$ cat config.mk
export PLATFORM = ihp-sg13g2
export DESIGN_NAME = spi_rx_flat
export DESIGN_NICKNAME = d
export VERILOG_FILES = /design/src/rtl/spi_rx_if.sv /design/src/rtl/spi_rx.sv /design/src/flat_wrapper.sv
export SDC_FILE = /design/constraint.sdc
export NUM_CORES = 1
export LEC_CHECK = 0
export BUFFER_PORTS_ARGS = -buffer_cell sg13g2_buf_2
export CAP_MARGIN = 20
export CORE_ASPECT_RATIO = 0.5
export CORE_MARGIN = 25
export CORE_UTILIZATION = 35
export DETAILED_ROUTE_END_ITERATION = 16
export PLACE_DENSITY = 0.57
export SYNTH_ARGS = -nofsm -noshare
export SYNTH_HDL_FRONTEND = slang
export SYNTH_SLANG_ARGS = --single-unit
$ cat constraint.sdc
create_clock -name clk -period 1.3 [get_ports clk]
set_input_delay 0.39 -clock clk [delete_from_list [all_inputs] [get_ports clk]]
set_output_delay 0.39 -clock clk [all_outputs]
set_load 0.01 [all_outputs]
$ cat src/rtl/spi_rx_if.sv
// Bundle of the serial inputs and parallel results of spi_rx.
// The slave modport faces the receiver; the master modport faces the SPI source and consumer.
interface spi_rx_if #(
    parameter int unsigned DATA_W = 16,
    parameter int unsigned CNT_W  = 5
);
    logic              spi_cs_l;
    logic              spi_sclk;
    logic              spi_data;
    logic [DATA_W-1:0] data_out;
    logic              data_valid;
    logic              frame_err;
    logic              busy;
    logic [CNT_W-1:0]  counter;

    modport slave (
        input  spi_cs_l,
        input  spi_sclk,
        input  spi_data,
        output data_out,
        output data_valid,
        output frame_err,
        output busy,
        output counter
    );

    modport master (
        output spi_cs_l,
        output spi_sclk,
        output spi_data,
        input  data_out,
        input  data_valid,
        input  frame_err,
        input  busy,
        input  counter
    );
endinterface

$ cat src/rtl/spi_rx.sv
// Oversampling SPI slave receiver: synchronizes cs/sclk/data, recovers DATA_W-bit words, flags short frames.
// Optional macro SPI_RX_LSB_FIRST_EN reverses the shift direction (first received bit lands in data_out[0]).
module spi_rx #(
    parameter int unsigned DATA_W      = 16,
    parameter int unsigned SYNC_STAGES = 2,
    parameter int unsigned CNT_W       = 5
) (
    input  logic     clk,
    input  logic     rst,
    spi_rx_if.slave  bus
);

    localparam int unsigned ARM_W = $clog2(SYNC_STAGES + 1);

    if (SYNC_STAGES < 2) begin : g_bad_sync
        $error("spi_rx: SYNC_STAGES must be at least 2");
    end
    if ((2 ** CNT_W) <= DATA_W) begin : g_bad_cnt
        $error("spi_rx: CNT_W too narrow to hold DATA_W");
    end

    typedef enum logic [1:0] {
        S_ARM     = 2'd0,
        S_IDLE    = 2'd1,
        S_RECV    = 2'd2,
        S_WAIT_CS = 2'd3
    } state_t;

    state_t r_state;
    state_t w_state_nxt;

    logic [SYNC_STAGES-1:0] r_cs_sync;
    logic [SYNC_STAGES-1:0] r_sclk_sync;
    logic [SYNC_STAGES-1:0] r_data_sync;
    logic                   r_cs_hist;
    logic                   r_sclk_hist;

    logic [DATA_W-1:0] r_shift;
    logic [CNT_W-1:0]  r_cnt;
    logic [DATA_W-1:0] r_data_out;
    logic              r_valid;
    logic              r_err;
    logic              r_busy;
    logic [ARM_W-1:0]  r_arm_cnt;

    logic [DATA_W-1:0] w_shift;
    logic [DATA_W-1:0] w_shift_in;
    logic [CNT_W-1:0]  w_cnt;
    logic [DATA_W-1:0] w_data_out;
    logic              w_valid;
    logic              w_err;
    logic              w_busy;
    logic [ARM_W-1:0]  w_arm_cnt;

    logic w_cs;
    logic w_sclk;
    logic w_data;
    logic w_sclk_rise;
    logic w_cs_rise;
    logic w_cs_fall;
    logic w_last_bit;
    logic w_arm_done;

    assign w_cs   = r_cs_sync[SYNC_STAGES-1];
    assign w_sclk = r_sclk_sync[SYNC_STAGES-1];
    assign w_data = r_data_sync[SYNC_STAGES-1];

    assign w_sclk_rise = w_sclk & ~r_sclk_hist;
    assign w_cs_rise   = w_cs & ~r_cs_hist;
    assign w_cs_fall   = ~w_cs & r_cs_hist;
    assign w_last_bit  = w_sclk_rise && (r_cnt == CNT_W'(DATA_W - 1));

    // Synchronizers hold reset idle values for SYNC_STAGES cycles; ARM only trusts cs once real pin samples arrive.
    assign w_arm_done = (r_arm_cnt == ARM_W'(SYNC_STAGES));

`ifdef SPI_RX_LSB_FIRST_EN
    assign w_shift_in = {w_data, r_shift[DATA_W-1:1]};
`else
    assign w_shift_in = {r_shift[DATA_W-2:0], w_data};
`endif

    // Input synchronizers and edge history
    always_ff @(posedge clk) begin
        if (rst) begin
            r_cs_sync   <= '1;
            r_sclk_sync <= '0;
            r_data_sync <= '0;
            r_cs_hist   <= 1'b1;
            r_sclk_hist <= 1'b0;
        end else begin
            r_cs_sync   <= {r_cs_sync[SYNC_STAGES-2:0], bus.spi_cs_l};
            r_sclk_sync <= {r_sclk_sync[SYNC_STAGES-2:0], bus.spi_sclk};
            r_data_sync <= {r_data_sync[SYNC_STAGES-2:0], bus.spi_data};
            r_cs_hist   <= w_cs;
            r_sclk_hist <= w_sclk;
        end
    end

    // State register
    always_ff @(posedge clk) begin
        if (rst) begin
            r_state <= S_ARM;
        end else begin
            r_state <= w_state_nxt;
        end
    end

    // Next-state logic
    always_comb begin
        w_state_nxt = r_state;
        case (r_state)
            S_ARM: begin
                if (w_arm_done && w_cs) begin
                    w_state_nxt = S_IDLE;
                end
            end
            S_IDLE: begin
                if (w_cs_fall) begin
                    w_state_nxt = S_RECV;
                end
            end
            S_RECV: begin
                if (w_cs_rise) begin
                    w_state_nxt = S_IDLE;
                end else if (w_last_bit) begin
                    w_state_nxt = S_WAIT_CS;
                end
            end
            S_WAIT_CS: begin
                if (w_cs_rise) begin
                    w_state_nxt = S_IDLE;
                end
            end
            default: w_state_nxt = S_ARM;
        endcase
    end

    // Datapath and output next values
    always_comb begin
        w_shift    = r_shift;
        w_cnt      = r_cnt;
        w_data_out = r_data_out;
        w_valid    = 1'b0;
        w_err      = 1'b0;
        w_arm_cnt  = r_arm_cnt;
        w_busy     = (w_state_nxt == S_RECV) || (w_state_nxt == S_WAIT_CS);
        case (r_state)
            S_ARM: begin
                if (!w_arm_done) begin
                    w_arm_cnt = r_arm_cnt + ARM_W'(1);
                end
            end
            S_IDLE: begin
                if (w_cs_fall) begin
                    w_shift = '0;
                    w_cnt   = '0;
                end
            end
            S_RECV: begin
                if (w_sclk_rise) begin
                    w_shift = w_shift_in;
                    w_cnt   = r_cnt + CNT_W'(1);
                end
                if (w_last_bit) begin
                    w_data_out = w_shift_in;
                    w_valid    = 1'b1;
                end else if (w_cs_rise) begin
                    w_err = 1'b1;
                end
            end
            S_WAIT_CS: begin
                if (w_cs_rise) begin
                    w_cnt = '0;
                end
            end
            default: ;
        endcase
    end

    // Output and datapath registers
    always_ff @(posedge clk) begin
        if (rst) begin
            r_shift    <= '0;
            r_cnt      <= '0;
            r_data_out <= '0;
            r_valid    <= 1'b0;
            r_err      <= 1'b0;
            r_busy     <= 1'b0;
            r_arm_cnt  <= '0;
        end else begin
            r_shift    <= w_shift;
            r_cnt      <= w_cnt;
            r_data_out <= w_data_out;
            r_valid    <= w_valid;
            r_err      <= w_err;
            r_busy     <= w_busy;
            r_arm_cnt  <= w_arm_cnt;
        end
    end

    assign bus.data_out   = r_data_out;
    assign bus.data_valid = r_valid;
    assign bus.frame_err  = r_err;
    assign bus.busy       = r_busy;
    assign bus.counter    = r_cnt;

endmodule

$ cat src/flat_wrapper.sv
// flat-port wrapper written by rule: the top's interface ports become plain ports
module spi_rx_flat 
#(
    parameter int unsigned DATA_W      = 16,
    parameter int unsigned SYNC_STAGES = 2,
    parameter int unsigned CNT_W       = 5
)
  (clk, rst, bus_spi_cs_l, bus_spi_sclk, bus_spi_data, bus_data_out, bus_data_valid, bus_frame_err, bus_busy, bus_counter);
  spi_rx_if #(.DATA_W(DATA_W), .CNT_W(CNT_W)) bus_i ();
  input  logic clk;
  input  logic rst;
  input wire logic [$bits(bus_i.spi_cs_l)-1:0] bus_spi_cs_l;
  input wire logic [$bits(bus_i.spi_sclk)-1:0] bus_spi_sclk;
  input wire logic [$bits(bus_i.spi_data)-1:0] bus_spi_data;
  output wire logic [$bits(bus_i.data_out)-1:0] bus_data_out;
  output wire logic [$bits(bus_i.data_valid)-1:0] bus_data_valid;
  output wire logic [$bits(bus_i.frame_err)-1:0] bus_frame_err;
  output wire logic [$bits(bus_i.busy)-1:0] bus_busy;
  output wire logic [$bits(bus_i.counter)-1:0] bus_counter;
  assign bus_i.spi_cs_l = bus_spi_cs_l;
  assign bus_i.spi_sclk = bus_spi_sclk;
  assign bus_i.spi_data = bus_spi_data;
  assign bus_data_out = bus_i.data_out;
  assign bus_data_valid = bus_i.data_valid;
  assign bus_frame_err = bus_i.frame_err;
  assign bus_busy = bus_i.busy;
  assign bus_counter = bus_i.counter;
  spi_rx #(.DATA_W(DATA_W), .SYNC_STAGES(SYNC_STAGES), .CNT_W(CNT_W)) u_core (.clk(clk), .rst(rst), .bus(bus_i));
endmodule
==> impl_metrics.env, run 1 <==
export IMPL_coreArea_mm2=0.0110
export IMPL_dieWidth_um=204
export IMPL_cts_hold_repair_buffers=0
export IMPL_synth_top_area_frac=0.591
export IMPL_end_kind="flop"
export IMPL_hold_viol=0
export IMPL_cts_sinks=50
export IMPL_fin_crit_sh=0.893
export IMPL_cts_inserted_buffers=9
export IMPL_antenna_found_initial=0
export IMPL_ys_seq_area_frac=0.591
export IMPL_synth_seq_cells=50
export IMPL_max_cap_violations=0
export IMPL_antenna_cells=0
export IMPL_grt_pass1_vias=1784
export IMPL_final_antenna_net_count=0
export IMPL_cts_tree="built"
export IMPL_dr_pass1_iters=4
export IMPL_port_buffers=28
export IMPL_die_h_um=127
export IMPL_grt_max_degree=9
export IMPL_setup_ws_ps=139
export IMPL_cts_setup_buffers=0
export IMPL_cpPeakStageDelay_ps=240
export IMPL_clkTransAtPathRegs_ps=30
export IMPL_min_path_type="reg -> reg"
export IMPL_crit_path_start="u_core.r_state[0]$_SDFF_PP0_"
export IMPL_ff2ff_setup_slack_ps=140
export IMPL_dieArea_mm2=0.0259
export IMPL_syn_area_mm2=0.00415
export IMPL_grt_pass1_wl_um=10800
export IMPL_synthTopCellsByArea="dfrbpq_1 (59%), o21ai_1 (5.3%), a21o_1 (4.6%)"
export IMPL_totalWireLength_um=6780
export IMPL_drt_iter0_drc=91
export IMPL_core_rowCount=19
export IMPL_synth_ff_type="dfrbpq_1"
export IMPL_ir_worst_vdd_mv=1.84
export IMPL_tightest_slew_ps=274
export IMPL_yosysWarnings=1
export IMPL_rsz0062_at_grt="false"
export IMPL_period_minus_slack_ps=1160
export IMPL_yosysTopAreaCell="dfrbpq_1"
export IMPL_critPathRequiredTime_ps=1360
export IMPL_nWellTaps=0
export IMPL_drcViolationCount=0
export IMPL_synth_commonest_cells="dfrbpq_1 (50), o21ai_1 (24), inv_1 (22), nand2_1 (19), nor3_1 (17)"
export IMPL_min_from="u_core.r_sclk_sync[0]$_SDFF_PP0_"
export IMPL_finClkSkew_ps=2.12
export IMPL_io_pins=29
export IMPL_worstPathMaxFanout=8
export IMPL_drv_fanout=0
export IMPL_status="finished clean"
export IMPL_path_class="reg -> reg"
export IMPL_final_nets=332
export IMPL_max_freq_ghz=0.861
export IMPL_cp_data_arrival_time_ps=1220
export IMPL_yosys_cell_count_top_type="dfrbpq_1"
export IMPL_crit_slowest_cell="nor4_2"
export IMPL_cts_htree_levels=3
export IMPL_clk_root_buffer_cell="buf_8"
export IMPL_cts_repair_resized=0
export IMPL_area_growth_synth_to_final_pct=22.0
export IMPL_pre_cts_ws_ps=131
export IMPL_place_area_mm2=0.00481
export IMPL_setup_viol_count_final=0
export IMPL_slew_headroom=0.891
export IMPL_nFillCells=666
export IMPL_hpwl_um=5270
export IMPL_drv_slew=0
export IMPL_clk_latency_ps=170
export IMPL_routed_via_count=1718
export IMPL_start_util=0.377
export IMPL_startpoint_type="flop"
export IMPL_vias_per_cell=5.19
export IMPL_path_buf_inv=1
export IMPL_final_area_mm2=0.00506
export IMPL_setup_tns_ps=0
export IMPL_wl_per_cell_um=20.5
export IMPL_synth_distinct_cells=28
export IMPL_syn_inst=228
export IMPL_avgSynthCellArea_um2=18.2
export IMPL_grt_overflow=0
export IMPL_power_density_mw_per_mm2=636
export IMPL_gp_congestion=0.482
export IMPL_reg2reg_from="u_core.r_state[0]$_SDFF_PP0_"
export IMPL_p_leak_nw=389
export IMPL_path_cells="nand2b_2, nor4_2, buf_2, nor3_1, a21o_1"
export IMPL_gr_usage_all_layers=0.0368
export IMPL_clk_path_buf_depth=2
export IMPL_drive_gt1_frac=0.136
export IMPL_crit_family="simple AND/OR/NAND/NOR gates"
==> flip-flops by register name, indices dropped and copies added (netlist names) <==
signal and count:
u_core.bus.counter 5, u_core.r_sclk_hist 1, u_core.bus.data_valid 1, u_core.bus.frame_err 1, u_core.bus.busy 1, u_core.r_cs_sync 2, u_core.r_cs_hist 1, u_core.r_data_sync 2
u_core.r_state 1, u_core.r_arm_cnt 2, u_core.bus.data_out 16, u_core.r_shift 15, u_core.r_sclk_sync 2
==> kinds of logic after synthesis <==
kind of cell / after synthesis / share of synthesized area
AO/OA/AOI/OAI: 50 / 0.125
other: 1 / 0.00175
buffers and inverters: 36 / 0.0713
AND/OR/NAND/NOR: 90 / 0.208
flip-flops: 50 / 0.591
XOR/XNOR: 1 / 0.00350
==> worst paths after layout <==
path / endpoint / cells past startpoint
setup reg to reg: u_core.bus.data_out[9]$_SDFFE_PP0P_ / 5
hold reg to reg: u_core.r_sclk_sync[1]$_SDFF_PP0_ / 1
hold / removal: u_core.r_sclk_sync[1]$_SDFF_PP0_ / 1
setup / recovery: u_core.bus.data_out[9]$_SDFFE_PP0P_ / 5
==> cells in the final DEF (no fill, tap or decap) <==
master and count:
a21o_1 15, a21oi_1 6, or2_1 3, o21ai_1 24
nor3_1 17, nand2b_1 5, dfrbpq_1 50, and3_1 1
nor2_2 1, nand2b_2 1, tiehi 50, nor4_2 1
nor2b_1 7, nand3b_1 15, nand2_1 19, and2_1 4
a22oi_1 5, nand3_1 1, buf_8 12, nor2_1 11
buf_1 21, or3_1 1, buf_2 29, nor3_2 1
or4_1 2, xnor2_1 1, inv_1 28
==> per-stage QoR <==
stage | utilization | power, mW | instances | hold slack [ps]
CTS | 0.460 | 3.24 | 331 | 263
floorplan | - | 2.30 | 277 | 246
global route | 0.460 | 3.32 | 331 | 266
global placement | 0.438 | 2.32 | 316 | 247
finish | 0.460 | 3.22 | 331 | 260
detailed placement | 0.438 | 2.33 | 316 | 253
==> power breakdown <==
group          internal [mW]  switching [mW]
logic                 0.0736          0.0804
clock network          0.523           0.379
registers               2.13          0.0275
==> layer usage <==
layer	wire length, µm	part of all wire	vias to the layer above	global-route usage
Metal4	96	0.014	0	0
Metal1	-	-	950	-
Metal5	0	0	-	0
Metal3	2970	0.44	27	0.0606
Metal2	3710	0.55	741	0.0903
==> final cells by class <==
cell class                      count  area (µm²)  area share
Multi-Input combinational cell    141        1390       0.276
Inverter                           22         120      0.0237
Timing Repair Buffer               53         486      0.0962
Tie cell                           50         363      0.0718
Clock buffer                        9         212      0.0420
Sequential cell                    50        2450       0.484
Clock inverter                      6        32.7     0.00646
Note: power is estimated with default switching activity, not from simulation.
==> inputs of run 2 (changes only) <==
--- a/config.mk
+++ b/config.mk
@@ -12,6 +12,7 @@
 export CORE_UTILIZATION = 35
 export DETAILED_ROUTE_END_ITERATION = 16
 export PLACE_DENSITY = 0.57
+export RECOVER_POWER = 100
 export SYNTH_ARGS = -nofsm -noshare
 export SYNTH_HDL_FRONTEND = slang
 export SYNTH_SLANG_ARGS = --single-unit
==> run 2 against run 1 <==
Worst hold slack unchanged. Die area unchanged. Utilization is 0.41 points lower. Non-clock buffer count unchanged. Sequential power about the same. Worst setup slack improved by 1.9 ps. Cell area is 0.90% lower. Fmax rose by 0.16%. Register-to-register slack about the same. Clock-buffer cell count is the same. Critical path type unchanged. Critical endpoint unchanged. Largest cell class unchanged.
==> impl_metrics.env, run 2 (synthesized netlist as in run 1, its figures left out) <==
export IMPL_slew_headroom=0.891
export IMPL_vias_per_cell=5.15
export IMPL_startpoint_type="flop"
export IMPL_die_h_um=127
export IMPL_io_pins=29
export IMPL_multiInputGateArea_mm2=0.00139
export IMPL_drcViolationCount=0
export IMPL_dpl_cell_count=316
export IMPL_final_nets=332
export IMPL_drt_iter0_drc=84
export IMPL_clkTransAtPathRegs_ps=30
export IMPL_worstPathMaxFanout=8
export IMPL_status="finished clean"
export IMPL_gr_usage_all_layers=0.0368
export IMPL_cts_hold_repair_buffers=0
export IMPL_max_freq_ghz=0.863
export IMPL_nWellTaps=0
export IMPL_max_cap_violations=0
export IMPL_tightest_slew_ps=273
export IMPL_hold_viol=0
export IMPL_min_path_type="reg -> reg"
export IMPL_dieArea_mm2=0.0259
export IMPL_final_area_mm2=0.00501
export IMPL_seqCellArea_mm2=0.00245
export IMPL_end_kind="flop"
export IMPL_setup_viol_count_final=0
export IMPL_cts_sinks=50
export IMPL_grt_overflow=0
export IMPL_setup_tns_ps=0
export IMPL_final_antenna_net_count=0
export IMPL_ir_worst_vdd_mv=1.83
export IMPL_antenna_cells=0
export IMPL_grt_max_degree=9
export IMPL_cts_inserted_buffers=9
export IMPL_totalWireLength_um=6770
export IMPL_grt_pass1_wl_um=10800
export IMPL_period_minus_slack_ps=1160
export IMPL_drv_fanout=0
export IMPL_cts_setup_buffers=0
export IMPL_clk_latency_ps=170
export IMPL_largest_register_ffs=16
export IMPL_area_growth_synth_to_final_pct=20.9
export IMPL_cts_htree_levels=3
export IMPL_gp_congestion=0.482
export IMPL_cts_tree="built"
export IMPL_path_class="reg -> reg"
export IMPL_finClkSkew_ps=2.26
export IMPL_hpwl_um=5270
export IMPL_clk_path_buf_depth=2
export IMPL_place_area_mm2=0.00481
export IMPL_start_util=0.377
export IMPL_antenna_found_initial=0
export IMPL_mostFrequentLayoutCells="dfrbpq_1 (50), tiehi (50), buf_1 (46)"
export IMPL_cts_repair_resized=0
export IMPL_dr_pass1_iters=4
export IMPL_drive_gt1_frac=0.0604
export IMPL_cp_data_arrival_time_ps=1220
export IMPL_rsz0062_at_grt="false"
export IMPL_critPathRequiredTime_ps=1360
export IMPL_grt_pass1_vias=1784
export IMPL_clk_root_buffer_cell="buf_8"
export IMPL_p_leak_nw=390
export IMPL_routed_via_count=1705
export IMPL_drv_slew=0
export IMPL_wl_per_cell_um=20.5
export IMPL_fin_crit_sh=0.892
export IMPL_dieWidth_um=204
export IMPL_core_rowCount=19
export IMPL_port_buffers=28
export IMPL_stdcell_count=331
export IMPL_nFillCells=667
export IMPL_power_density_mw_per_mm2=642
export IMPL_coreArea_mm2=0.0110
-- run 2: changes by cell type in the layout (fill, tap and decap cells not counted) --
cell,previous run,this run
buf_1,21,46
buf_2,29,4
-- run 2: power by group --
part	switching, mW	internal, mW	total (mW)
clock	0.380	0.523	0.903
sequential	0.0272	2.13	2.16
combinational	0.0806	0.0730	0.154
-- run 2: metal layers --
layer	GRT usage	up-vias	wire length [µm]
Metal5	0	-	0
Metal2	0.0903	735	3730
Metal1	-	950	-
Metal4	0	0	73
Metal3	0.0606	20	2970
-- run 2: path summary, 6_finish.rpt --
check / start / to / slack (ps) / cells after the start
setup reg to reg: u_core.r_state[0]$_SDFF_PP0_ / u_core.bus.data_out[9]$_SDFFE_PP0P_ / 140 / 5
hold / removal: u_core.r_sclk_sync[0]$_SDFF_PP0_ / u_core.r_sclk_sync[1]$_SDFF_PP0_ / 260 / 1
setup / recovery: u_core.r_state[0]$_SDFF_PP0_ / u_core.bus.data_out[9]$_SDFFE_PP0P_ / 140 / 5
hold reg to reg: u_core.r_sclk_sync[0]$_SDFF_PP0_ / u_core.r_sclk_sync[1]$_SDFF_PP0_ / 260 / 1
-- run 2: stage by stage --
stage / worst slack (ps) / total power, mW / utilization / hold slack (ps)
finish: 141 / 3.22 / 0.456 / 260
CTS: 125 / 3.24 / 0.460 / 263
global route: 28.3 / 3.32 / 0.456 / 266
floorplan: 187 / 2.30 / - / 246
global placement: 115 / 2.32 / 0.438 / 247
detailed placement: 131 / 2.33 / 0.438 / 253
-- run 2: final cells by class --
type | count | area share
clock inverter | 6 | 0.00652
multi-input combinational | 141 | 0.278
inverter | 22 | 0.0239
clock buffer | 9 | 0.0424
sequential | 50 | 0.489
tie | 50 | 0.0724
timing repair buffer | 53 | 0.0880
-- run 2: critical path: stages, from the launching register on --
cell,delay [ps]
dfrbpq_1,220
nand2b_2,190
nor4_2,240
buf_2,220
nor3_1,60
a21o_1,110
==> inputs of run 3 (changes only) <==
--- a/config.mk
+++ b/config.mk
@@ -7,11 +7,10 @@
 export LEC_CHECK = 0
 export BUFFER_PORTS_ARGS = -buffer_cell sg13g2_buf_2
 export CAP_MARGIN = 20
-export CORE_ASPECT_RATIO = 0.5
 export CORE_MARGIN = 25
-export CORE_UTILIZATION = 35
+export CORE_UTILIZATION = 55
 export DETAILED_ROUTE_END_ITERATION = 16
-export PLACE_DENSITY = 0.57
+export PLACE_DENSITY = 0.82
 export RECOVER_POWER = 100
 export SYNTH_ARGS = -nofsm -noshare
 export SYNTH_HDL_FRONTEND = slang
==> run 3 against run 2 <==
First-iteration DRC count increased by 44%. Critical path depth unchanged. Utilization increased by 23 points. Non-clock buffer count decreased by 4. Fmax decreased by 3.7%. Register-to-register slack got worse by 40 ps. Sequential share of layout area increased by 1.4 points. Via count increased by 1.1%. Flip-flop and latch count unchanged. Cell area decreased by 2.9%. Combinational power decreased by 4%. Clock power decreased by 34%.
==> impl_metrics.env, run 3 (synthesized netlist as in run 1, its figures left out) <==
export IMPL_reg2reg_from="u_core.r_state[0]$_SDFF_PP0_"
export IMPL_crit_slowest_cell="nor4_2"
export IMPL_crit_path_start="u_core.r_state[0]$_SDFF_PP0_"
export IMPL_dr_pass1_iters=4
export IMPL_cts_tree="built"
export IMPL_reg2reg_to="u_core.bus.data_out[13]$_SDFFE_PP0P_"
export IMPL_cts_htree_levels=3
export IMPL_ff2ff_setup_slack_ps=100
export IMPL_coreArea_mm2=0.00715
export IMPL_status="finished clean"
export IMPL_antenna_found_initial=0
export IMPL_end_kind="flop"
export IMPL_totalWireLength_um=6420
export IMPL_final_nets=328
export IMPL_power_density_mw_per_mm2=594
export IMPL_nFillCells=357
export IMPL_final_antenna_net_count=0
export IMPL_critPathRequiredTime_ps=1420
export IMPL_grt_overflow=0
export IMPL_max_cap_violations=0
export IMPL_drive_gt1_frac=0.0612
export IMPL_pre_cts_ws_ps=74.5
export IMPL_rsz0062_at_grt="false"
export IMPL_io_pins=29
export IMPL_power_mw=2.89
export IMPL_dieArea_mm2=0.0187
export IMPL_min_from="u_core.r_data_sync[0]$_SDFF_PP0_"
export IMPL_p_leak_nw=160
export IMPL_slew_headroom=0.887
export IMPL_cp_data_arrival_time_ps=1320
export IMPL_cts_inserted_buffers=9
export IMPL_port_buffers=28
export IMPL_path_class="reg -> reg"
export IMPL_reg2regPathDepth=5
export IMPL_finClkSkew_ps=4.70
export IMPL_hold_path_endpoint="u_core.r_data_sync[1]$_SDFF_PP0_"
export IMPL_start_util=0.580
export IMPL_routed_via_count=1723
export IMPL_grt_max_degree=9
export IMPL_startpoint_type="flop"
export IMPL_max_freq_ghz=0.830
export IMPL_drv_slew=0
export IMPL_tightest_slew_ps=284
export IMPL_setup_viol_count_final=0
export IMPL_wl_per_cell_um=19.6
export IMPL_grt_pass1_wl_um=10600
export IMPL_hold_viol=0
export IMPL_gp_congestion=0.459
export IMPL_antenna_cells=0
export IMPL_worstPathMaxFanout=8
export IMPL_crit_family="simple AND/OR/NAND/NOR gates"
export IMPL_min_path_type="reg -> reg"
export IMPL_nWellTaps=0
export IMPL_drv_fanout=0
export IMPL_drcViolationCount=0
export IMPL_setup_tns_ps=0
export IMPL_mostFrequentLayoutCells="dfrbpq_1 (50), tiehi (50), buf_1 (41)"
export IMPL_cpPeakStageDelay_ps=250
export IMPL_stdcell_count=327
export IMPL_setup_ws_ps=95.9
export IMPL_path_cells="nand2b_1, nor4_2, buf_2, nor3_1, a21o_1"
export IMPL_drt_iter0_drc=121
export IMPL_core_rowCount=22
export IMPL_hpwl_um=5040
export IMPL_grt_pass1_vias=1692
export IMPL_period_minus_slack_ps=1200
export IMPL_gr_usage_all_layers=0.0492
export IMPL_ir_worst_vdd_mv=6.51
export IMPL_clk_path_buf_depth=2
export IMPL_vias_per_cell=5.27
export IMPL_path_buf_inv=1
export IMPL_dieWidth_um=137
export IMPL_clk_latency_ps=230
export IMPL_clkTransAtPathRegs_ps=50
export IMPL_area_growth_synth_to_final_pct=17.4
export IMPL_clk_root_buffer_cell="buf_4"
export IMPL_cts_sinks=50
export IMPL_hold_depth=1
export IMPL_die_h_um=137
export IMPL_cts_setup_buffers=0
export IMPL_fin_crit_sh=0.926
export IMPL_dpl_cell_count=312
export IMPL_largest_register_ffs=16
[run 3: final cells by class]
cell class | instances | area [µm²] | area share
flip-flops and latches | 50 | 2450 | 0.503
clock inverters | 6 | 32.7 | 0.00671
tie cells | 50 | 363 | 0.0745
inverters | 22 | 120 | 0.0246
repair buffers | 49 | 385 | 0.0790
clock buffers | 9 | 131 | 0.0268
multi-input cells | 141 | 1390 | 0.285
[run 3: what timing repair did]
item | CTS | global route
gates resized for setup | 0 | 3
hold buffers | 0 | 0
endpoints found under the setup margin | 0 | 15
[run 3: power breakdown]
part           internal (mW)  switching [mW]  total, mW
clock network          0.269           0.324      0.593
logic                 0.0698          0.0784      0.148
registers               2.12          0.0265       2.15
total                   2.46           0.429       2.89
[run 3: through the flow]
step | hold WS, ps | instance area, µm² | util
6_report | 261 | 4870 | 0.681
5_1_grt | 275 | 4870 | 0.681
3_3_place_gp | 249 | 4780 | 0.670
4_1_cts | 266 | 4950 | 0.692
3_5_place_dp | 250 | 4780 | 0.670
2_1_floorplan | 246 | 4500 | -
[run 3: layer usage]
metal | part of all wire | routed length [µm] | GRT usage
Metal2 | 0.58 | 3710 | 0.139
Metal3 | 0.39 | 2490 | 0.0664
Metal4 | 0.034 | 217 | 0
Metal5 | 0 | 0 | 0
[run 3: how the worst max path moves through the flow]
stage,cells after the start,end
floorplan,5,u_core.bus.data_out[10]$_SDFFE_PP0P_
global route,5,u_core.bus.data_out[13]$_SDFFE_PP0P_
CTS,5,u_core.bus.data_out[13]$_SDFFE_PP0P_
detailed placement,5,u_core.bus.data_out[13]$_SDFFE_PP0P_
global placement,5,u_core.bus.data_out[14]$_SDFFE_PP0P_
finish,5,u_core.bus.data_out[13]$_SDFFE_PP0P_
